The PDK used here is IHP SG13G2 with a modified .lib file: the timing, capacitance and power values were changed, while the .lef, .gds and wire RC files are unchanged. All results below are for the modified .lib, and differ from what the original PDK gives.

$ cat src/rtl/hi_lo_scheduler.sv
// hi_lo_scheduler: sequences the shared multiplier and divider for the EX-stage
// HI/LO instructions and owns the architectural HI and LO registers.
// EX is stalled while a multiply or divide is in flight. A WB flush abandons
// in-flight work, and a divide in flight is cancelled at the divider.
module hi_lo_scheduler #(
  parameter int CPU_DATA_WIDTH   = 32,
  parameter int MULTIPLY_LATENCY = 2
) (
  input  logic                          clock,
  input  logic                          reset_n,
  input  logic                          request_valid,
  input  logic [2:0]                    request_op,
  input  logic [CPU_DATA_WIDTH-1:0]     source1,
  input  logic [CPU_DATA_WIDTH-1:0]     source2,
  input  logic                          flush,
  output logic                          stall,
  output logic [CPU_DATA_WIDTH-1:0]     move_result,
  output logic                          multiplier_valid,
  output logic                          multiplier_signed,
  output logic [CPU_DATA_WIDTH-1:0]     multiplier_source1,
  output logic [CPU_DATA_WIDTH-1:0]     multiplier_source2,
  input  logic [2*CPU_DATA_WIDTH-1:0]   multiplier_result,
  output logic                          divider_start,
  output logic                          divider_cancel,
  output logic                          divider_signed,
  output logic [CPU_DATA_WIDTH-1:0]     divider_dividend,
  output logic [CPU_DATA_WIDTH-1:0]     divider_divisor,
  input  logic                          divider_done,
  input  logic [CPU_DATA_WIDTH-1:0]     divider_quotient,
  input  logic [CPU_DATA_WIDTH-1:0]     divider_remainder,
  output logic [CPU_DATA_WIDTH-1:0]     hi,
  output logic [CPU_DATA_WIDTH-1:0]     lo
);

  localparam logic [2:0] OP_MULT  = 3'd0;
  localparam logic [2:0] OP_MULTU = 3'd1;
  localparam logic [2:0] OP_DIV   = 3'd2;
  localparam logic [2:0] OP_DIVU  = 3'd3;
  localparam logic [2:0] OP_MTHI  = 3'd4;
  localparam logic [2:0] OP_MTLO  = 3'd5;
  localparam logic [2:0] OP_MFHI  = 3'd6;
  localparam logic [2:0] OP_MFLO  = 3'd7;

  // The counter holds MULTIPLY_LATENCY-1 down to 0.
  localparam int CNT_W = (MULTIPLY_LATENCY > 1) ? $clog2(MULTIPLY_LATENCY) : 1;
  localparam logic [CNT_W-1:0] CNT_LOAD = CNT_W'(MULTIPLY_LATENCY - 1);
  localparam logic [CNT_W-1:0] CNT_ONE  = CNT_W'(1);
  localparam logic [CNT_W-1:0] CNT_ZERO = CNT_W'(0);

  typedef enum logic [1:0] {
    IDLE          = 2'd0,
    MULTIPLY_WAIT = 2'd1,
    DIVIDE_WAIT   = 2'd2
  } state_t;

  state_t                    state_r, state_next_s;
  logic [CPU_DATA_WIDTH-1:0] hi_r, hi_next_s;
  logic [CPU_DATA_WIDTH-1:0] lo_r, lo_next_s;
  logic [CNT_W-1:0]          counter_r, counter_next_s;
  // Set on the completion edge so the re-presented instruction is consumed, not re-issued.
  logic                      done_r, done_next_s;
  logic                      mul_valid_r, mul_valid_next_s;
  logic                      mul_signed_r, mul_signed_next_s;
  logic [CPU_DATA_WIDTH-1:0] mul_src1_r, mul_src1_next_s;
  logic [CPU_DATA_WIDTH-1:0] mul_src2_r, mul_src2_next_s;
  logic                      div_start_r, div_start_next_s;
  logic                      div_cancel_r, div_cancel_next_s;
  logic                      div_signed_r, div_signed_next_s;
  logic [CPU_DATA_WIDTH-1:0] div_dividend_r, div_dividend_next_s;
  logic [CPU_DATA_WIDTH-1:0] div_divisor_r, div_divisor_next_s;
  logic                      is_muldiv_s;
  logic                      stall_s;
  logic [CPU_DATA_WIDTH-1:0] move_result_s;

  // Decode whether the request needs the multiplier or the divider.
  always_comb begin
    is_muldiv_s = 1'b0;
    if ((request_op == OP_MULT) || (request_op == OP_MULTU) ||
        (request_op == OP_DIV)  || (request_op == OP_DIVU)) begin
      is_muldiv_s = 1'b1;
    end else begin
      is_muldiv_s = 1'b0;
    end
  end

  // Next-state, HI/LO update and unit-issue decisions.
  always_comb begin
    state_next_s        = state_r;
    hi_next_s           = hi_r;
    lo_next_s           = lo_r;
    counter_next_s      = counter_r;
    done_next_s         = done_r;
    mul_valid_next_s    = 1'b0;
    mul_signed_next_s   = mul_signed_r;
    mul_src1_next_s     = mul_src1_r;
    mul_src2_next_s     = mul_src2_r;
    div_start_next_s    = 1'b0;
    div_cancel_next_s   = 1'b0;
    div_signed_next_s   = div_signed_r;
    div_dividend_next_s = div_dividend_r;
    div_divisor_next_s  = div_divisor_r;
    case (state_r)
      IDLE: begin
        // The flag only ever covers the cycle right after a completion.
        done_next_s = 1'b0;
        if (flush) begin
          state_next_s = IDLE;
        end else if (request_valid) begin
          case (request_op)
            OP_MULT, OP_MULTU: begin
              if (!done_r) begin
                mul_valid_next_s  = 1'b1;
                mul_signed_next_s = (request_op == OP_MULT);
                mul_src1_next_s   = source1;
                mul_src2_next_s   = source2;
                counter_next_s    = CNT_LOAD;
                state_next_s      = MULTIPLY_WAIT;
              end else begin
                state_next_s = IDLE;
              end
            end
            OP_DIV, OP_DIVU: begin
              if (!done_r) begin
                div_start_next_s    = 1'b1;
                div_signed_next_s   = (request_op == OP_DIV);
                div_dividend_next_s = source1;
                div_divisor_next_s  = source2;
                state_next_s        = DIVIDE_WAIT;
              end else begin
                state_next_s = IDLE;
              end
            end
            OP_MTHI: hi_next_s = source1;
            OP_MTLO: lo_next_s = source1;
            // MFHI/MFLO are served combinationally from move_result.
            default: state_next_s = IDLE;
          endcase
        end else begin
          state_next_s = IDLE;
        end
      end
      MULTIPLY_WAIT: begin
        if (flush) begin
          state_next_s = IDLE;
          done_next_s  = 1'b0;
        end else if (counter_r == CNT_ZERO) begin
          hi_next_s    = multiplier_result[2*CPU_DATA_WIDTH-1:CPU_DATA_WIDTH];
          lo_next_s    = multiplier_result[CPU_DATA_WIDTH-1:0];
          done_next_s  = 1'b1;
          state_next_s = IDLE;
        end else begin
          counter_next_s = counter_r - CNT_ONE;
        end
      end
      DIVIDE_WAIT: begin
        if (flush) begin
          div_cancel_next_s = 1'b1;
          done_next_s       = 1'b0;
          state_next_s      = IDLE;
        end else if (divider_done) begin
          hi_next_s    = divider_remainder;
          lo_next_s    = divider_quotient;
          done_next_s  = 1'b1;
          state_next_s = IDLE;
        end else begin
          state_next_s = DIVIDE_WAIT;
        end
      end
      default: begin
        state_next_s = IDLE;
        done_next_s  = 1'b0;
      end
    endcase
  end

  // Stall: EX holds while a multiply/divide is being issued or is in flight.
  always_comb begin
    stall_s = 1'b0;
    case (state_r)
      IDLE: begin
        if (request_valid && !flush && !done_r && is_muldiv_s) begin
          stall_s = 1'b1;
        end else begin
          stall_s = 1'b0;
        end
      end
      MULTIPLY_WAIT, DIVIDE_WAIT: stall_s = 1'b1;
      default: stall_s = 1'b0;
    endcase
  end

  // MFHI/MFLO read the registered HI/LO, which already hold any just-completed result.
  always_comb begin
    move_result_s = '0;
    if (request_valid && (request_op == OP_MFHI)) begin
      move_result_s = hi_r;
    end else if (request_valid && (request_op == OP_MFLO)) begin
      move_result_s = lo_r;
    end else begin
      move_result_s = '0;
    end
  end

  // State, HI/LO and unit-interface registers.
  always_ff @(posedge clock or negedge reset_n) begin
    if (!reset_n) begin
      state_r        <= IDLE;
      hi_r           <= '0;
      lo_r           <= '0;
      counter_r      <= CNT_ZERO;
      done_r         <= 1'b0;
      mul_valid_r    <= 1'b0;
      mul_signed_r   <= 1'b0;
      mul_src1_r     <= '0;
      mul_src2_r     <= '0;
      div_start_r    <= 1'b0;
      div_cancel_r   <= 1'b0;
      div_signed_r   <= 1'b0;
      div_dividend_r <= '0;
      div_divisor_r  <= '0;
    end else begin
      state_r        <= state_next_s;
      hi_r           <= hi_next_s;
      lo_r           <= lo_next_s;
      counter_r      <= counter_next_s;
      done_r         <= done_next_s;
      mul_valid_r    <= mul_valid_next_s;
      mul_signed_r   <= mul_signed_next_s;
      mul_src1_r     <= mul_src1_next_s;
      mul_src2_r     <= mul_src2_next_s;
      div_start_r    <= div_start_next_s;
      div_cancel_r   <= div_cancel_next_s;
      div_signed_r   <= div_signed_next_s;
      div_dividend_r <= div_dividend_next_s;
      div_divisor_r  <= div_divisor_next_s;
    end
  end

  assign stall              = stall_s;
  assign move_result        = move_result_s;
  assign multiplier_valid   = mul_valid_r;
  assign multiplier_signed  = mul_signed_r;
  assign multiplier_source1 = mul_src1_r;
  assign multiplier_source2 = mul_src2_r;
  assign divider_start      = div_start_r;
  assign divider_cancel     = div_cancel_r;
  assign divider_signed     = div_signed_r;
  assign divider_dividend   = div_dividend_r;
  assign divider_divisor    = div_divisor_r;
  assign hi                 = hi_r;
  assign lo                 = lo_r;

endmodule

$ cat config.mk
export PLATFORM = ihp-sg13g2
export DESIGN_NAME = hi_lo_scheduler
export DESIGN_NICKNAME = d
export VERILOG_FILES = /design/src/rtl/hi_lo_scheduler.sv
export SDC_FILE = /design/constraint.sdc
export NUM_CORES = 1
export LEC_CHECK = 0
export BUFFER_PORTS_ARGS = -buffer_cell sg13g2_buf_2
export CORE_MARGIN = 20
export CORE_UTILIZATION = 40
export CTS_CLUSTER_SIZE = 8
export DETAILED_ROUTE_END_ITERATION = 8
export LIB_FILES = /design/modified/sg13g2_stdcell_typ_1p20V_25C.lib
export PLACE_DENSITY_LB_ADDON = 0.3
export SLEW_MARGIN = 30
export SYNTH_ARGS = -nofsm -noshare
export SYNTH_HDL_FRONTEND = slang
export SYNTH_SLANG_ARGS = --single-unit
$ cat constraint.sdc
create_clock -name clock -period 2.6 [get_ports clock]
set_input_delay 0.13 -clock clock [delete_from_list [all_inputs] [get_ports clock]]
set_output_delay 0.13 -clock clock [all_outputs]
set_load 0.1 [all_outputs]
$ cat ihp-sg13g2_excerpts/config.mk
# From ihp-sg13g2/config.mk (excerpt)
# A value set with ?= is a default, which the design's own settings replace.
export DONT_USE_CELLS += \
sg13g2_lgcp_1 \
sg13g2_sighold \
sg13g2_slgcp_1 \
sg13g2_dfrbp_2
export CORE_MARGIN ?= 17.5
export PLACE_DENSITY ?= 0.65
export MIN_ROUTING_LAYER    ?= Metal2
export MAX_ROUTING_LAYER    ?= Metal5
$ cat ihp-sg13g2_excerpts/tech.lef
# From ihp-sg13g2/lef/sg13g2_tech.lef (excerpt)
LAYER Metal2
  TYPE ROUTING ;
  DIRECTION VERTICAL ;
  PITCH 0.48 ;
  WIDTH 0.20 ;
END Metal2
LAYER Metal3
  TYPE ROUTING ;
  DIRECTION HORIZONTAL ;
  PITCH 0.42 ;
  WIDTH 0.20 ;
END Metal3
LAYER Metal4
  TYPE ROUTING ;
  DIRECTION VERTICAL ;
  PITCH 0.48 ;
  WIDTH 0.20 ;
END Metal4
LAYER Metal5
  TYPE ROUTING ;
  DIRECTION HORIZONTAL ;
  PITCH 0.42 ;
  WIDTH 0.20 ;
END Metal5
# From ihp-sg13g2/lef/sg13g2_stdcell.lef (excerpt)
SITE CoreSite
  CLASS CORE ;
  SIZE 0.48 BY 3.78 ;
END CoreSite
$ cat ihp-sg13g2_excerpts/setRC.tcl
# From ihp-sg13g2/setRC.tcl (excerpt)
# kohm/um and pF/um, for estimates until the routed wires are extracted.
set_layer_rc -layer Metal2 -resistance 2.53519E-03 -capacitance 1.69121E-04
set_layer_rc -layer Metal3 -resistance 1.54329E-03 -capacitance 1.82832E-04
set_layer_rc -layer Metal4 -resistance 6.31424E-04 -capacitance 1.66454E-04
set_layer_rc -layer Metal5 -resistance 6.84051E-04 -capacitance 8.57431E-05
set_wire_rc -signal -resistance 2.07259E-03 -capacitance 1.73072E-04
set_wire_rc -clock -resistance 2.48603E-03 -capacitance 1.44812E-04
$ cat ihp-sg13g2_excerpts/modified/cells.lib
/* modified .lib: these are not the original PDK's values */
/* An excerpt, not the whole library; the values are the modified ones that the flow read. It holds,
   for a selection of cell families, the type with the most total area after synthesis (run 1). It
   also covers part of the worst setup path after synthesis (run 1). Some of that path's arcs have
   their delay table, with only the index points near the path's slews and loads. The other tables
   are samples, cut to their first index points. Other cells, attributes and tables are omitted. */
/* /design/modified/sg13g2_stdcell_typ_1p20V_25C.lib (modified) */
library (sg13g2_stdcell_typ_1p20V_25C) {
  delay_model : table_lookup;
  capacitive_load_unit (1,pf);
  leakage_power_unit : "1pW";
  time_unit : "1ns";
  voltage_unit : "1V";
  nom_voltage : 1.2;
  power_lut_template (POWER_7x7ds1) {
    variable_1 : input_transition_time;
    variable_2 : total_output_net_capacitance;
  }
  lu_table_template (TIMING_DELAY_7x7ds1) {
    variable_1 : input_net_transition;
    variable_2 : total_output_net_capacitance;
  }
  power_lut_template (passive_POWER_7x1ds1) {
    variable_1 : input_transition_time;
  }
  cell (sg13g2_a22oi_1) {
    area : 10.8486;
    cell_leakage_power : 170.804;
    pin (Y) {
      direction : "output";
      function : "!((A1*A2)+(B1*B2))";
      timing () {
        related_pin : "A1";
        timing_sense : negative_unate;
        timing_type : combinational;
        cell_rise (TIMING_DELAY_7x7ds1) {
          index_1 ("0.0186, 0.0966, 0.174");
          index_2 ("0.001, 0.0234, 0.039");
          values ( \
            "0.0843575, 0.289458, 0.430156", \
            "0.127964, 0.341415, 0.482695", \
            "0.153895, 0.384663, 0.527207" \
          );
        }
      }
    }
    pin (A1) {
      direction : "input";
      capacitance : 0.00297947;
      rise_capacitance : 0.00295735;
      fall_capacitance : 0.00300158;
    }
    pin (A2) {
      direction : "input";
      capacitance : 0.00297186;
      rise_capacitance : 0.00302118;
      fall_capacitance : 0.00292256;
    }
    pin (B1) {
      direction : "input";
      capacitance : 0.00291636;
      rise_capacitance : 0.00304805;
      fall_capacitance : 0.00278467;
    }
    pin (B2) {
      direction : "input";
      capacitance : 0.00289477;
      rise_capacitance : 0.00295564;
      fall_capacitance : 0.00283392;
    }
  }
  cell (sg13g2_and2_1) {
    area : 9.072;
    cell_leakage_power : 183.021;
    pin (X) {
      direction : "output";
      function : "(A*B)";
      timing () {
        related_pin : "A";
        timing_sense : positive_unate;
        timing_type : combinational;
        cell_rise (TIMING_DELAY_7x7ds1) {
          index_1 ("0.0186, 0.0966, 0.174");
          index_2 ("0.001, 0.0234, 0.039");
          values ( \
            "0.11138, 0.226938, 0.300359", \
            "0.165458, 0.282652, 0.355945", \
            "0.200946, 0.319528, 0.393201" \
          );
        }
      }
    }
    pin (A) {
      direction : "input";
      capacitance : 0.0020849;
      rise_capacitance : 0.00208638;
      fall_capacitance : 0.00208341;
    }
    pin (B) {
      direction : "input";
      capacitance : 0.00207962;
      rise_capacitance : 0.00212339;
      fall_capacitance : 0.00203585;
    }
  }
  cell (sg13g2_buf_2) {
    area : 9.072;
    pin (X) {
      direction : "output";
      function : "A";
      timing () {
        related_pin : "A";
        timing_sense : positive_unate;
        timing_type : combinational;
        cell_rise (TIMING_DELAY_7x7ds1) {
          index_1 ("0.0186, 0.0966, 0.174");
          index_2 ("0.001, 0.0468, 0.078");
          values ( \
            "0.0891486, 0.200661, 0.270248", \
            "0.148678, 0.26191, 0.33142", \
            "0.187195, 0.302782, 0.372399" \
          );
        }
      }
    }
    pin (A) {
      direction : "input";
      capacitance : 0.00311692;
      rise_capacitance : 0.00316897;
      fall_capacitance : 0.00306487;
    }
  }
  cell (sg13g2_buf_4) {
    area : 14.5152;
    pin (X) {
      direction : "output";
      function : "A";
      timing () {
        related_pin : "A";
        timing_sense : positive_unate;
        timing_type : combinational;
        cell_rise (TIMING_DELAY_7x7ds1) {
          index_1 ("0.0186, 0.0966");
          index_2 ("0.001, 0.0936");
          values ( \
            "0.112672, 0.23289", \
            "0.178974, 0.301073" \
          );
        }
      }
    }
    pin (A) {
      direction : "input";
      capacitance : 0.00440556;
      rise_capacitance : 0.00459245;
      fall_capacitance : 0.00421868;
    }
  }
  cell (sg13g2_buf_8) {
    area : 23.5872;
    cell_leakage_power : 651.129;
    pin (X) {
      direction : "output";
      function : "A";
    }
    pin (A) {
      direction : "input";
      capacitance : 0.0101933;
      rise_capacitance : 0.0103635;
      fall_capacitance : 0.010023;
    }
  }
  cell (sg13g2_dfrbpq_1) {
    area : 48.9888;
    cell_leakage_power : 464.57;
    pin (Q) {
      direction : "output";
      function : "IQ";
      timing () {
        related_pin : "CLK";
        timing_sense : non_unate;
        timing_type : rising_edge;
        cell_rise (TIMING_DELAY_7x7ds1) {
          index_1 ("0.0186, 0.0966");
          index_2 ("0.001, 0.0234");
          values ( \
            "0.273546, 0.387723", \
            "0.339295, 0.454479" \
          );
        }
      }
    }
    pin (CLK) {
      direction : "input";
      capacitance : 0.00252041;
      rise_capacitance : 0.00270211;
      fall_capacitance : 0.00230842;
      internal_power () {
        rise_power (passive_POWER_7x1ds1) {
          index_1 ("0.0186, 0.0966, 0.174");
          values ( \
            "0.0124829, 0.0120464, 0.0120762" \
          );
        }
      }
    }
    pin (D) {
      direction : "input";
      capacitance : 0.00129185;
      rise_capacitance : 0.00128267;
      fall_capacitance : 0.00130105;
    }
    pin (RESET_B) {
      direction : "input";
      capacitance : 0.00462886;
      rise_capacitance : 0.0046379;
      fall_capacitance : 0.00462133;
    }
    ff (IQ,IQN) {
      clear : "RESET_B'";
      clocked_on : "CLK";
      next_state : "D";
    }
  }
  cell (sg13g2_inv_1) {
    area : 5.4432;
    cell_leakage_power : 88.2045;
    pin (Y) {
      direction : "output";
      function : "!(A)";
      timing () {
        related_pin : "A";
        timing_sense : negative_unate;
        timing_type : combinational;
        cell_rise (TIMING_DELAY_7x7ds1) {
          index_1 ("0.0186, 0.0966");
          index_2 ("0.001, 0.0234, 0.039");
          values ( \
            "0.0322866, 0.133288, 0.201175", \
            "0.0625384, 0.199985, 0.270577" \
          );
        }
      }
    }
    pin (A) {
      direction : "input";
      capacitance : 0.00243733;
      rise_capacitance : 0.00248132;
      fall_capacitance : 0.00239335;
    }
  }
  cell (sg13g2_mux2_1) {
    area : 18.144;
    cell_leakage_power : 293.143;
    pin (X) {
      direction : "output";
      function : "(!S*A0)+(S*A1)";
      timing () {
        related_pin : "A0";
        timing_sense : positive_unate;
        timing_type : combinational;
        cell_rise (TIMING_DELAY_7x7ds1) {
          index_1 ("0.0186, 0.0966, 0.174");
          index_2 ("0.001, 0.0234");
          values ( \
            "0.131419, 0.248891", \
            "0.190493, 0.30852", \
            "0.230693, 0.350205" \
          );
        }
      }
      internal_power () {
        related_pin : "S";
        rise_power (POWER_7x7ds1) {
          index_1 ("0.0186, 0.0966, 0.174");
          index_2 ("0.001, 0.0234, 0.039");
          values ( \
            "0.00934907, 0.00974109, 0.00976942", \
            "0.00925499, 0.00962713, 0.00968728", \
            "0.00922286, 0.00952207, 0.00958552" \
          );
        }
      }
    }
    pin (A0) {
      direction : "input";
      capacitance : 0.00239127;
      rise_capacitance : 0.00242779;
      fall_capacitance : 0.00235475;
    }
    pin (A1) {
      direction : "input";
      capacitance : 0.00248076;
      rise_capacitance : 0.00251713;
      fall_capacitance : 0.0024444;
    }
    pin (S) {
      direction : "input";
      capacitance : 0.00434327;
      rise_capacitance : 0.00438307;
      fall_capacitance : 0.00430347;
    }
  }
  cell (sg13g2_nand2b_1) {
    area : 9.072;
    cell_leakage_power : 158.2;
    pin (Y) {
      direction : "output";
      function : "!(!A_N*B)";
      timing () {
        related_pin : "A_N";
        timing_sense : positive_unate;
        timing_type : combinational;
        cell_rise (TIMING_DELAY_7x7ds1) {
          index_1 ("0.0966, 0.174");
          index_2 ("0.001, 0.0234");
          values ( \
            "0.104238, 0.184812", \
            "0.1299, 0.21121" \
          );
        }
      }
    }
    pin (A_N) {
      direction : "input";
      capacitance : 0.00255609;
      rise_capacitance : 0.00259019;
      fall_capacitance : 0.00252198;
    }
    pin (B) {
      direction : "input";
      capacitance : 0.00344892;
      rise_capacitance : 0.00358383;
      fall_capacitance : 0.00331403;
    }
  }
  cell (sg13g2_nand3_1) {
    area : 9.072;
    pin (Y) {
      direction : "output";
      function : "!(A*B*C)";
      timing () {
        related_pin : "B";
        timing_sense : negative_unate;
        timing_type : combinational;
        cell_fall (TIMING_DELAY_7x7ds1) {
          index_1 ("0.0186, 0.0966");
          index_2 ("0.0648, 0.108");
          values ( \
            "0.531199, 0.844743", \
            "0.573987, 0.888154" \
          );
        }
      }
    }
    pin (A) {
      direction : "input";
      capacitance : 0.00328294;
      rise_capacitance : 0.00332394;
      fall_capacitance : 0.00324193;
    }
    pin (B) {
      direction : "input";
      capacitance : 0.00343082;
      rise_capacitance : 0.003551;
      fall_capacitance : 0.00331064;
    }
    pin (C) {
      direction : "input";
      capacitance : 0.00339625;
      rise_capacitance : 0.00353428;
      fall_capacitance : 0.00325822;
    }
  }
  cell (sg13g2_nor2_1) {
    area : 7.2576;
    cell_leakage_power : 73.8019;
    pin (Y) {
      direction : "output";
      function : "!(A+B)";
      timing () {
        related_pin : "A";
        timing_sense : negative_unate;
        timing_type : combinational;
        cell_rise (TIMING_DELAY_7x7ds1) {
          index_1 ("0.0186, 0.0966");
          index_2 ("0.001, 0.0234, 0.039");
          values ( \
            "0.0557907, 0.22998, 0.349386", \
            "0.0872621, 0.271373, 0.391181" \
          );
        }
      }
    }
    pin (A) {
      direction : "input";
      capacitance : 0.00301027;
      rise_capacitance : 0.00298206;
      fall_capacitance : 0.00303849;
    }
    pin (B) {
      direction : "input";
      capacitance : 0.00288987;
      rise_capacitance : 0.00296284;
      fall_capacitance : 0.00281689;
    }
  }
  cell (sg13g2_o21ai_1) {
    area : 9.072;
    cell_leakage_power : 177.296;
    pin (Y) {
      direction : "output";
      function : "!((A1+A2)*B1)";
      timing () {
        related_pin : "A1";
        timing_sense : negative_unate;
        timing_type : combinational;
        cell_rise (TIMING_DELAY_7x7ds1) {
          index_1 ("0.0186, 0.0966");
          index_2 ("0.001, 0.0234");
          values ( \
            "0.0695152, 0.232572", \
            "0.0991622, 0.266273" \
          );
        }
      }
      internal_power () {
        related_pin : "B1";
        rise_power (POWER_7x7ds1) {
          index_1 ("0.0186, 0.0966, 0.174");
          index_2 ("0.001, 0.0234, 0.039");
          values ( \
            "0.00212315, 0.002767, 0.00275744", \
            "0.00193088, 0.00247109, 0.00251995", \
            "0.00211677, 0.00228974, 0.00246069" \
          );
        }
      }
    }
    pin (A1) {
      direction : "input";
      capacitance : 0.00276467;
      rise_capacitance : 0.00284063;
      fall_capacitance : 0.00268871;
    }
    pin (A2) {
      direction : "input";
      capacitance : 0.00273929;
      rise_capacitance : 0.00289258;
      fall_capacitance : 0.002586;
    }
    pin (B1) {
      direction : "input";
      capacitance : 0.0026319;
      rise_capacitance : 0.00270569;
      fall_capacitance : 0.0025581;
    }
  }
  cell (sg13g2_or2_1) {
    area : 9.072;
    cell_leakage_power : 140.172;
    pin (X) {
      direction : "output";
      function : "(A+B)";
      timing () {
        related_pin : "A";
        timing_sense : positive_unate;
        timing_type : combinational;
        cell_rise (TIMING_DELAY_7x7ds1) {
          index_1 ("0.0186, 0.0966, 0.174");
          index_2 ("0.001, 0.0234, 0.039");
          values ( \
            "0.0687674, 0.149256, 0.202244", \
            "0.114107, 0.195234, 0.248287", \
            "0.143346, 0.225534, 0.278537" \
          );
        }
      }
    }
    pin (A) {
      direction : "input";
      capacitance : 0.00251812;
      rise_capacitance : 0.00250849;
      fall_capacitance : 0.00252775;
    }
    pin (B) {
      direction : "input";
      capacitance : 0.00234306;
      rise_capacitance : 0.00239594;
      fall_capacitance : 0.00229018;
    }
  }
}
(results with the modified .lib)
# The excerpt's cells in the synthesized netlist (run 1)

Instances and area:

| library cell     | number | total area (µm²) |
|---|---|---|
| dfrbpq_1         | 201    | 9846.7 |
| mux2_1           | 194    | 3519.9 |
| o21ai_1          | 134    | 1215.6 |
| nand2b_1         | 104    | 943.5 |
| nand3_1          | 68     | 616.9 |
| or2_1            | 65     | 589.7 |
| a22oi_1          | 32     | 347.2 |
| buf_8            | 10     | 235.9 |
| inv_1            | 33     | 179.6 |
| buf_4            | 11     | 159.7 |
| buf_2            | 15     | 136.1 |
| nor2_1           | 5      | 36.3 |
| and2_1           | 1      | 9.1 |
| other types (10) | 46     | 526.2 |
| all cells        | 919    | 18362.3 |

# Cell delays on the worst setup path before layout (run 1)

Ideal clock, no wire load.

Path kind: register to output
Launch clock arrival: 0.0000 ns

Arcs:

| library cell | pins     | edge in and out | slew at the input (ns) | load (pF) | cell delay (ns) |
|---|---|---|---|---|---|
| dfrbpq_1     | CLK -> Q | rise -> rise    | 0.0000                 | 0.0104    | 0.3055 |
| buf_8        | A -> X   | rise -> rise    | 0.0929                 | 0.0251    | 0.1614 |
| buf_4        | A -> X   | rise -> rise    | 0.0466                 | 0.0290    | 0.1731 |
| buf_2        | A -> X   | rise -> rise    | 0.0742                 | 0.0271    | 0.1958 |
| buf_2        | A -> X   | rise -> rise    | 0.1065                 | 0.0283    | 0.2212 |
| nand2b_1     | A_N -> Y | rise -> rise    | 0.1114                 | 0.0064    | 0.1286 |
| nand3_1      | B -> Y   | rise -> fall    | 0.0787                 | 0.1000    | 0.8200 |

Data arrival time: 2.0056 ns
Required time: 2.4700 ns
Slack: 0.4644 ns

(results with the modified .lib)
==> key figures, run 1 <==
Yosys
  • Synth Cell Area: 0.01836 mm2
  • Seq/Total Area, Yosys: 0.5362
  • Synth Flop Type: dfrbpq_1
  • Post-Syn Instances: 919
  • Syn_nets: 1119
  • Flop and latch count out of synthesis: 201
  • Library cells used by synthesis: 23
  • Avg Cell Area, Syn: 19.98 um2
  • Synth warn: 1

Drt
  • Iteration-0 DRC Markers: 487
  • First drt pass iteration count: 4
  • Vias/cell: 5.872
  • Total wire length: 53680 um
  • DRC violations left: 0
  • Avg WL per Cell: 35.18 um
  • Detail Route Antenna Nets: 0
  • Routed via count: 8961

Finish
  • Diode count: 0
  • Nets: 1724
  • Fin area: 0.02509 mm2
  • Area growth from synthesis to layout: 36.65%
  • Most common cell after layout, fill and taps aside: buf_2
  • Ratio of cells with drive above 1 in the final layout: 0.3257
  • Most frequent cells in the layout: 445 x buf_2, 201 x dfrbpq_1, 194 x mux2_1

Clock tree
  • Max Root-Sink Buffers: 3
  • CTS Buf Count: 31
  • CTS H-Tree Depth: 2
  • Root buffer cell: buf_8
  • CTS tree: done
  • Sink Count: 201
  • Clock slew at reported path FFs: 0.05 ns
  • Worst skew pair latency: 0.56 ns

Timing
  • TNS Setup: 0 ns
  • Setup Skew: 0.01103 ns
  • Clock period minus worst slack: 2.378 ns
  • Tcrit/Tclk final: 0.9148
  • Max-fanout violation count: 0
  • Final Max Slew Viols: 0
  • Setup-failing EPs final: 0
  • Worst slew pin tran: 0.4949 ns
  • Worst slew margin: 0.8026
  • Worst hold margin: 0.01920 ns
  • Final Hold Violating Endpoints: 0
  • RSZ-0062 raised after global routing: no
  • Fin worst setup slack: 0.2216 ns
  • Fmax: 420.4 MHz

Power
  • Switching share of power: 0.3629
  • P_sw: 5.177 mW
  • Pleak: 1340 nW
  • Cell Pwr Density: 568.5 mW/mm2
  • Combinational Power Share: 0.354
  • VDD IR-drop max: 14.56 mV
  • Int Pwr: 9.087 mW
  • Clock Power Share: 0.197
  • Sequential share of power: 0.449

Global routing
  • Vias in the first global route: 9410
  • Overall routing resource usage: 0.1056
  • Congestion Overflow GR: 0
  • Largest net degree at the start of global routing: 9
  • Initial antenna violation count: 0
  • First-pass GRT wire length: 76580 um

Place
  • # port buffers: 429
  • Post-DP HPWL: 42920 um
  • Pre-CTS setup slack: 0.1595 ns
  • Placed inst area: 0.02257 mm2
  • Gpl congestion: 0.6261

Floorplanning
  • Initial Util: 0.4126
  • Die W: 254.3 um
  • Core outline area: 0.04451 mm2
  • Cell row count: 55
  • Die ar.: 0.06465 mm2
  • N_taps: 0
  • Boundary Pins: 430
  • Die Ht: 254.3 um

Worst hold path
  • Hold Path Depth: 2
  • Min-Delay Path Class: primary input to flop

Run status
  • Status: completed

Worst setup path
  • CP Class: flop to flop
  • CP Max Fanout: 8
  • Critical path startpoint category: flop
  • Worst reg2reg path depth: 5
  • Crit. End Element: flop
  • CP Data Required Time: 2.90 ns
  • Worst EP arrival: 2.68 ns

Job
  • Max-cap violations: 0
## flip-flops by register name, summed over array words and instances, names as in the netlist
name / flops
counter_r: 1
divider_cancel: 1
divider_dividend: 32
divider_divisor: 32
divider_signed: 1
divider_start: 1
done_r: 1
hi: 32
lo: 32
multiplier_signed: 1
multiplier_source1: 32
multiplier_source2: 32
multiplier_valid: 1
state_r: 2
## per-layer routing
metal	routed length (um)	part of all wire	GRT usage	up-vias
Metal5	0	0	0	-
Metal4	1649	0.031	0.002810	0
Metal3	24340	0.45	0.1716	222
Metal2	27690	0.52	0.2573	4169
Metal1	-	-	-	4570
## worst max-delay path, stage by stage (launching register included)
cell and delay (ns):
dfrbpq_1 0.39, nor4_2 0.30, nand3_1 0.20, buf_1 0.42, buf_1 0.42, mux2_1 0.39
## metrics by stage
step / util / power, mW / cells
2_1_floorplan: - / 10.22 / 919
3_3_place_gp: 0.5071 / 11.42 / 1422
3_5_place_dp: 0.5071 / 11.44 / 1422
4_1_cts: 0.5634 / 14.29 / 1524
5_1_grt: 0.5638 / 14.63 / 1526
6_report: 0.5638 / 14.27 / 1526
## final cells by class
cell class,instances,area (um2)
clock buffer,34,1395
timing repair buffer,643,6254
sequential,201,9847
multi-input combinational,614,7399
fill,2340,19410
inverter,33,179.6
clock inverter,1,18.14
## power groups by stage
| stage | sequential (mW) | clock, mW | combinational (mW) |
|---|---|---|---|
| after global placement | 6.46 | 0 | 4.96 |
| after global routing | 6.49 | 2.93 | 5.20 |
| final | 6.41 | 2.81 | 5.05 |
| after detailed placement | 6.46 | 0 | 4.98 |
| after CTS | 6.41 | 2.83 | 5.05 |
| after floorplan | 9.33 | 0 | 0.889 |
## path summary, 6_finish.rpt
check                                                         end  slack [ns]                               from
worst min-delay path            multiplier_source1[4]$_DFFE_PN0P_        0.02                         source1[4]
worst max-delay path              divider_divisor[18]$_DFFE_PN0P_        0.22             state_r[1]$_DFFE_PN0P_
max in group asynchronous       multiplier_source2[2]$_DFFE_PN0P_        1.48                            reset_n
worst min register to register  multiplier_source1[7]$_DFFE_PN0P_        0.58  multiplier_source1[7]$_DFFE_PN0P_
min in group asynchronous         divider_divisor[13]$_DFFE_PN0P_        0.30                            reset_n
worst max register to register    divider_divisor[18]$_DFFE_PN0P_        0.22             state_r[1]$_DFFE_PN0P_
## timing repair
action | in CTS | in global routing
gates resized for setup | 0 | 2
setup buffers | 0 | 2
hold endpoints to repair | 128 | 0
setup endpoints to repair | 0 | 25
hold buffers | 67 | 0
## synthesized netlist by cell type (2+ instances only)
library cell,n,area [um2]
a22oi_1,32,347.2
buf_1,31,225.0
mux2_1,194,3520
buf_4,11,159.7
nor2b_1,2,18.14
buf_8,10,235.9
nor2_1,5,36.29
or2_1,65,589.7
buf_2,15,136.1
inv_1,33,179.6
nand2_1,2,14.52
buf_16,4,181.4
a21oi_1,2,18.14
nand3_1,68,616.9
dfrbpq_1,201,9847
nand2b_1,104,943.5
o21ai_1,134,1216
## cell families (layout without fill, tap and decap cells)
logic type	after synthesis	in the layout	share of synthesized area
and+or+nand+nor	251	251	0.1244
DFF	201	201	0.5362
muxes	194	194	0.1917
AOI/OAI and AO/OA	169	169	0.08679
buffers and inverters	104	711	0.06087
Note: power is estimated with default switching activity, not from simulation.
==> inputs of run 2 (changes only) <==
==> constraint.sdc (replaced) <==
create_clock -name clock -period 2.7 [get_ports clock]
set_input_delay 0.135 -clock clock [delete_from_list [all_inputs] [get_ports clock]]
set_output_delay 0.135 -clock clock [all_outputs]
set_load 0.1 [all_outputs]
(results with the modified .lib)
==> run 2 against run 1 <==
Maximum frequency shrank 6.6%; register-to-register slack lost 0.07 ns; first-iteration DRC count shrank 4.3%; critical path depth grew 3; combinational power shrank 4%.
==> key figures, run 2 (synthesized netlist as in run 1, its figures left out) <==
Worst setup path
  • CP Class: flop to flop
  • Crit. End Element: flop
  • CP dominant cell by count: buf_1
  • Critical path startpoint category: flop
  • Cells along the critical path: buf_2, buf_1, buf_1, buf_1, or2_1, nand3_1, o21ai_1, mux2_1
  • Crit-path slowest cell: dfrbpq_1
  • Slowest Stage Delay on Critical Path: 0.48 ns
  • CP Max Fanout: 8
  • Worst EP arrival: 2.89 ns
  • CP Data Required Time: 3.04 ns

Timing
  • Setup Skew: 0.02104 ns
  • Final Max Slew Viols: 0
  • Clock period minus worst slack: 2.546 ns
  • Final Hold Violating Endpoints: 0
  • TNS Setup: 0 ns
  • RSZ-0062 raised after global routing: no
  • Worst slew pin tran: 0.4390 ns
  • Max-fanout violation count: 0
  • Worst hold margin: 0.04073 ns
  • Worst slew margin: 0.8249
  • Fmax: 392.7 MHz
  • Fin worst setup slack: 0.1536 ns
  • Setup-failing EPs final: 0
  • Tcrit/Tclk final: 0.9431

Finish
  • Most frequent cells in the layout: 440 x buf_2, 201 x dfrbpq_1, 194 x mux2_1
  • Nets: 1716
  • Multi-input gate area: 0.007399 mm2
  • Most common cell after layout, fill and taps aside: buf_2
  • Fill cell count: 2347
  • Diode count: 0
  • FF/Latch Area: 0.009847 mm2
  • Fin area: 0.02496 mm2
  • Non-filler cells, final: 1518
  • Ratio of cells with drive above 1 in the final layout: 0.3202
  • Area growth from synthesis to layout: 35.94%
  • Final core utilization: 0.5609

Place
  • Post-DP HPWL: 43030 um
  • Placed cells: 1418
  • Pre-CTS setup slack: 0.2054 ns
  • Gpl congestion: 0.6215
  • # port buffers: 429
  • Placed inst area: 0.02249 mm2

Floorplanning
  • Die W: 254.3 um
  • N_taps: 0
  • Die ar.: 0.06465 mm2
  • Boundary Pins: 430
  • Initial Util: 0.4126
  • Core outline area: 0.04451 mm2
  • Cell row count: 55
  • Die Ht: 254.3 um

Clock tree
  • Sink Count: 201
  • Max Root-Sink Buffers: 3
  • Root buffer cell: buf_8
  • Worst skew pair latency: 0.56 ns
  • CTS tree: done
  • CTS Buf Count: 31
  • Clock slew at reported path FFs: 0.05 ns
  • CTS H-Tree Depth: 2
  • Post-CTS Setup Inserts: 0

Power
  • Cell Pwr Density: 549.7 mW/mm2
  • VDD IR-drop max: 5.331 mV
  • Pleak: 1347 nW
  • Pwr Total: 13.72 mW

Drt
  • Avg WL per Cell: 34.85 um
  • Iteration-0 DRC Markers: 466
  • First drt pass iteration count: 4
  • Metal2 wire length: 27290 um
  • Uppermost layer routed: Metal4
  • Metal4 WL: 1290 um
  • Routed via count: 8911
  • Metal3 WL: 24320 um
  • Detail Route Antenna Nets: 0
  • DRC violations left: 0
  • Vias/cell: 5.870
  • Total wire length: 52910 um

Global routing
  • Largest net degree at the start of global routing: 9
  • Vias in the first global route: 9329
  • First-pass GRT wire length: 75830 um
  • Congestion Overflow GR: 0
  • Initial antenna violation count: 0
  • Overall routing resource usage: 0.1039

Run status
  • Status: completed

Job
  • Max-cap violations: 0

Worst hold path
  • Min-Delay Path Class: primary input to flop
==> run 2: final timing paths <==
| kind | startpoint | endpoint | slack, ns | cells after the start |
|---|---|---|---|---|
| max in group asynchronous | reset_n | multiplier_source1[21]$_DFFE_PN0P_ | 1.55 | 4 |
| min | source1[7] | multiplier_source1[7]$_DFFE_PN0P_ | 0.04 | 2 |
| min reg2reg | divider_dividend[26]$_DFFE_PN0P_ | divider_dividend[26]$_DFFE_PN0P_ | 0.58 | 1 |
| min in group asynchronous | reset_n | multiplier_source2[4]$_DFFE_PN0P_ | 0.28 | 2 |
| max reg2reg | state_r[0]$_DFFE_PN0P_ | hi[21]$_DFFE_PN0P_ | 0.15 | 8 |
| max | state_r[0]$_DFFE_PN0P_ | hi[21]$_DFFE_PN0P_ | 0.15 | 8 |
==> run 2: timing repair <==
item,4_1_cts,5_1_grt
hold endpoints to repair,121,2
hold buffers,64,1
setup endpoints to repair,0,1
resized for setup,0,2
==> run 2: power by group <==
group          total, mW  internal, mW  switching, mW
Sequential          6.17          5.77          0.402
Combinational       4.85          1.18           3.67
Clock               2.70          1.79          0.910
Total               13.7          8.74           4.98
==> run 2: critical path: cells and delay by family, from the launching register on <==
family | cells | cell delay (ns)
buf+inv | 4 | 1.30
mux | 1 | 0.20
simple gates | 2 | 0.28
flops | 1 | 0.48
compound gates | 1 | 0.07
==> run 2: cell type report <==
class | instances | area share
Clock buffer | 34 | 0.05589
Multi-Input combinational cell | 614 | 0.2964
Inverter | 33 | 0.007195
Sequential cell | 201 | 0.3944
Clock inverter | 1 | 0.0007268
Timing Repair Buffer | 635 | 0.2454
==> run 2: layer usage <==
| layer | track usage | vias up |
|---|---|---|
| Metal4 | 0.001672 | 0 |
| Metal3 | 0.1710 | 196 |
| Metal2 | 0.2513 | 4170 |
| Metal1 | - | 4545 |
| Metal5 | 0 | - |
==> inputs of run 3 (changes only) <==
--- a/config.mk
+++ b/config.mk
@@ -12,6 +12,7 @@
 export DETAILED_ROUTE_END_ITERATION = 8
 export LIB_FILES = /design/modified/sg13g2_stdcell_typ_1p20V_25C.lib
 export PLACE_DENSITY_LB_ADDON = 0.3
+export RECOVER_POWER = 25
 export SLEW_MARGIN = 30
 export SYNTH_ARGS = -nofsm -noshare
 export SYNTH_HDL_FRONTEND = slang
(results with the modified .lib)
==> run 3 against run 2 <==
Wire length barely moved; critical path depth did not move; register-to-register slack barely moved; first-iteration DRC count fell by 2.1%; combinational power barely moved; setup slack improved by 0.00079 ns; maximum frequency barely moved; die area did not move; sequential power barely moved; flip-flop and latch count did not move; critical path type unchanged; critical endpoint unchanged; largest power group unchanged.
==> key figures, run 3 (synthesized netlist as in run 1, its figures left out) <==
Power
  • Cell Pwr Density: 550.1 mW/mm2
  • Clock Power Share: 0.197
  • Pleak: 1348 nW
  • P_sw: 4.978 mW
  • VDD IR-drop max: 5.330 mV
  • Pwr Total: 13.72 mW
  • Combinational Power Share: 0.353
  • Int Pwr: 8.742 mW
  • Sequential share of power: 0.450
  • Switching share of power: 0.3628

Timing
  • Worst slew margin: 0.8256
  • Final Max Slew Viols: 0
  • Max-fanout violation count: 0
  • Worst hold margin: 0.04072 ns
  • Setup Skew: 0.02142 ns
  • Worst slew pin tran: 0.4373 ns
  • TNS Setup: 0 ns
  • Final Hold Violating Endpoints: 0
  • Fin worst setup slack: 0.1544 ns
  • Setup-failing EPs final: 0
  • Clock period minus worst slack: 2.546 ns
  • Fmax: 392.8 MHz
  • RSZ-0062 raised after global routing: no
  • Tcrit/Tclk final: 0.9428

Place
  • Post-DP HPWL: 43030 um
  • Pre-CTS setup slack: 0.2054 ns
  • Gpl congestion: 0.6215
  • # port buffers: 429

Drt
  • Iteration-0 DRC Markers: 456
  • First drt pass iteration count: 4
  • Total wire length: 52930 um
  • Detail Route Antenna Nets: 0
  • Avg WL per Cell: 34.87 um
  • Vias/cell: 5.883
  • Routed via count: 8931
  • DRC violations left: 0

Floorplanning
  • Die Ht: 254.3 um
  • Initial Util: 0.4126
  • N_taps: 0
  • Die W: 254.3 um
  • Core outline area: 0.04451 mm2
  • Cell row count: 55
  • Die ar.: 0.06465 mm2
  • Boundary Pins: 430

Finish
  • Final core utilization: 0.5605
  • Area growth from synthesis to layout: 35.84%
  • Most common cell after layout, fill and taps aside: buf_2
  • Diode count: 0
  • Ratio of cells with drive above 1 in the final layout: 0.3182
  • Nets: 1716
  • Most frequent cells in the layout: 438 x buf_2, 201 x dfrbpq_1, 194 x mux2_1
  • Fill cell count: 2347

Global routing
  • Vias in the first global route: 9329
  • First-pass GRT wire length: 75830 um
  • Initial antenna violation count: 0
  • Congestion Overflow GR: 0
  • Overall routing resource usage: 0.1039
  • Largest net degree at the start of global routing: 9

Clock tree
  • CTS Buf Count: 31
  • Clock slew at reported path FFs: 0.05 ns
  • Sink Count: 201
  • CTS tree: done
  • Max Root-Sink Buffers: 3
  • Worst skew pair latency: 0.56 ns
  • CTS H-Tree Depth: 2
  • Root buffer cell: buf_8

Job
  • Max-cap violations: 0

Worst setup path
  • CP Class: flop to flop
  • Critical path startpoint category: flop
  • Crit. End Element: flop
  • Worst EP arrival: 2.89 ns
  • CP Max Fanout: 8
  • FF-to-FF Start: state_r[0]$_DFFE_PN0P_
  • CP Data Required Time: 3.04 ns
  • Worst reg2reg path depth: 8
  • Crit path launch: state_r[0]$_DFFE_PN0P_

Worst hold path
  • Min-Delay Path Class: primary input to flop
  • Hold Path Depth: 2
  • Worst hold start: source1[7]

Run status
  • Status: completed
## run 3: what timing repair did
action	CTS	global route
resized for setup	0	2
setup endpoints to repair	0	1
setup buffers	0	0
hold endpoints to repair	121	2
hold buffers	64	1
## run 3: worst max-delay path, cell delays in order, from the launching register on
cell and delay, ns:
dfrbpq_1 0.48, buf_2 0.33, buf_1 0.33, buf_1 0.32
buf_1 0.32, or2_1 0.17, nand3_1 0.11, o21ai_1 0.07
mux2_1 0.20
## run 3: layer usage
metal / vias up / routed length [um] / GRT usage
Metal5: - / 0 / 0
Metal4: 0 / 1283 / 0.001672
Metal3: 196 / 24360 / 0.1710
Metal2: 4191 / 27280 / 0.2513
Metal1: 4544 / - / -
## run 3: final timing paths
check | to | slack, ns
max | hi[21]$_DFFE_PN0P_ | 0.15
min | multiplier_source1[7]$_DFFE_PN0P_ | 0.04
max reg2reg | hi[21]$_DFFE_PN0P_ | 0.15
min reg2reg | divider_dividend[26]$_DFFE_PN0P_ | 0.58
max in group asynchronous | multiplier_source1[28]$_DFFE_PN0P_ | 1.05
min in group asynchronous | lo[14]$_DFFE_PN0P_ | 0.67
## run 3: power groups by stage
stage          registers [mW]  logic [mW]  clock network [mW]
2_1_floorplan            8.99       0.856                   0
3_3_place_gp             6.22        4.77                   0
3_5_place_dp             6.22        4.79                   0
4_1_cts                  6.17        4.86                2.72
5_1_grt                  6.25        4.99                2.82
6_report                 6.18        4.85                2.70
## run 3: stage by stage
step | std cells | cell area, um2
floorplan | 919 | 18360
global placement | 1418 | 22490
global route | 1518 | 24940
finish | 1518 | 24940
detailed placement | 1418 | 22490
CTS | 1517 | 24940
## run 3: final cells by class
type                       instances  area [um2]  area share
clock inverter                     1       18.14   0.0007274
inverter                          33       179.6    0.007201
timing repair buffer             635        6105      0.2448
sequential                       201        9847      0.3947
multi-input combinational        614        7399      0.2966
clock buffer                      34        1395     0.05594
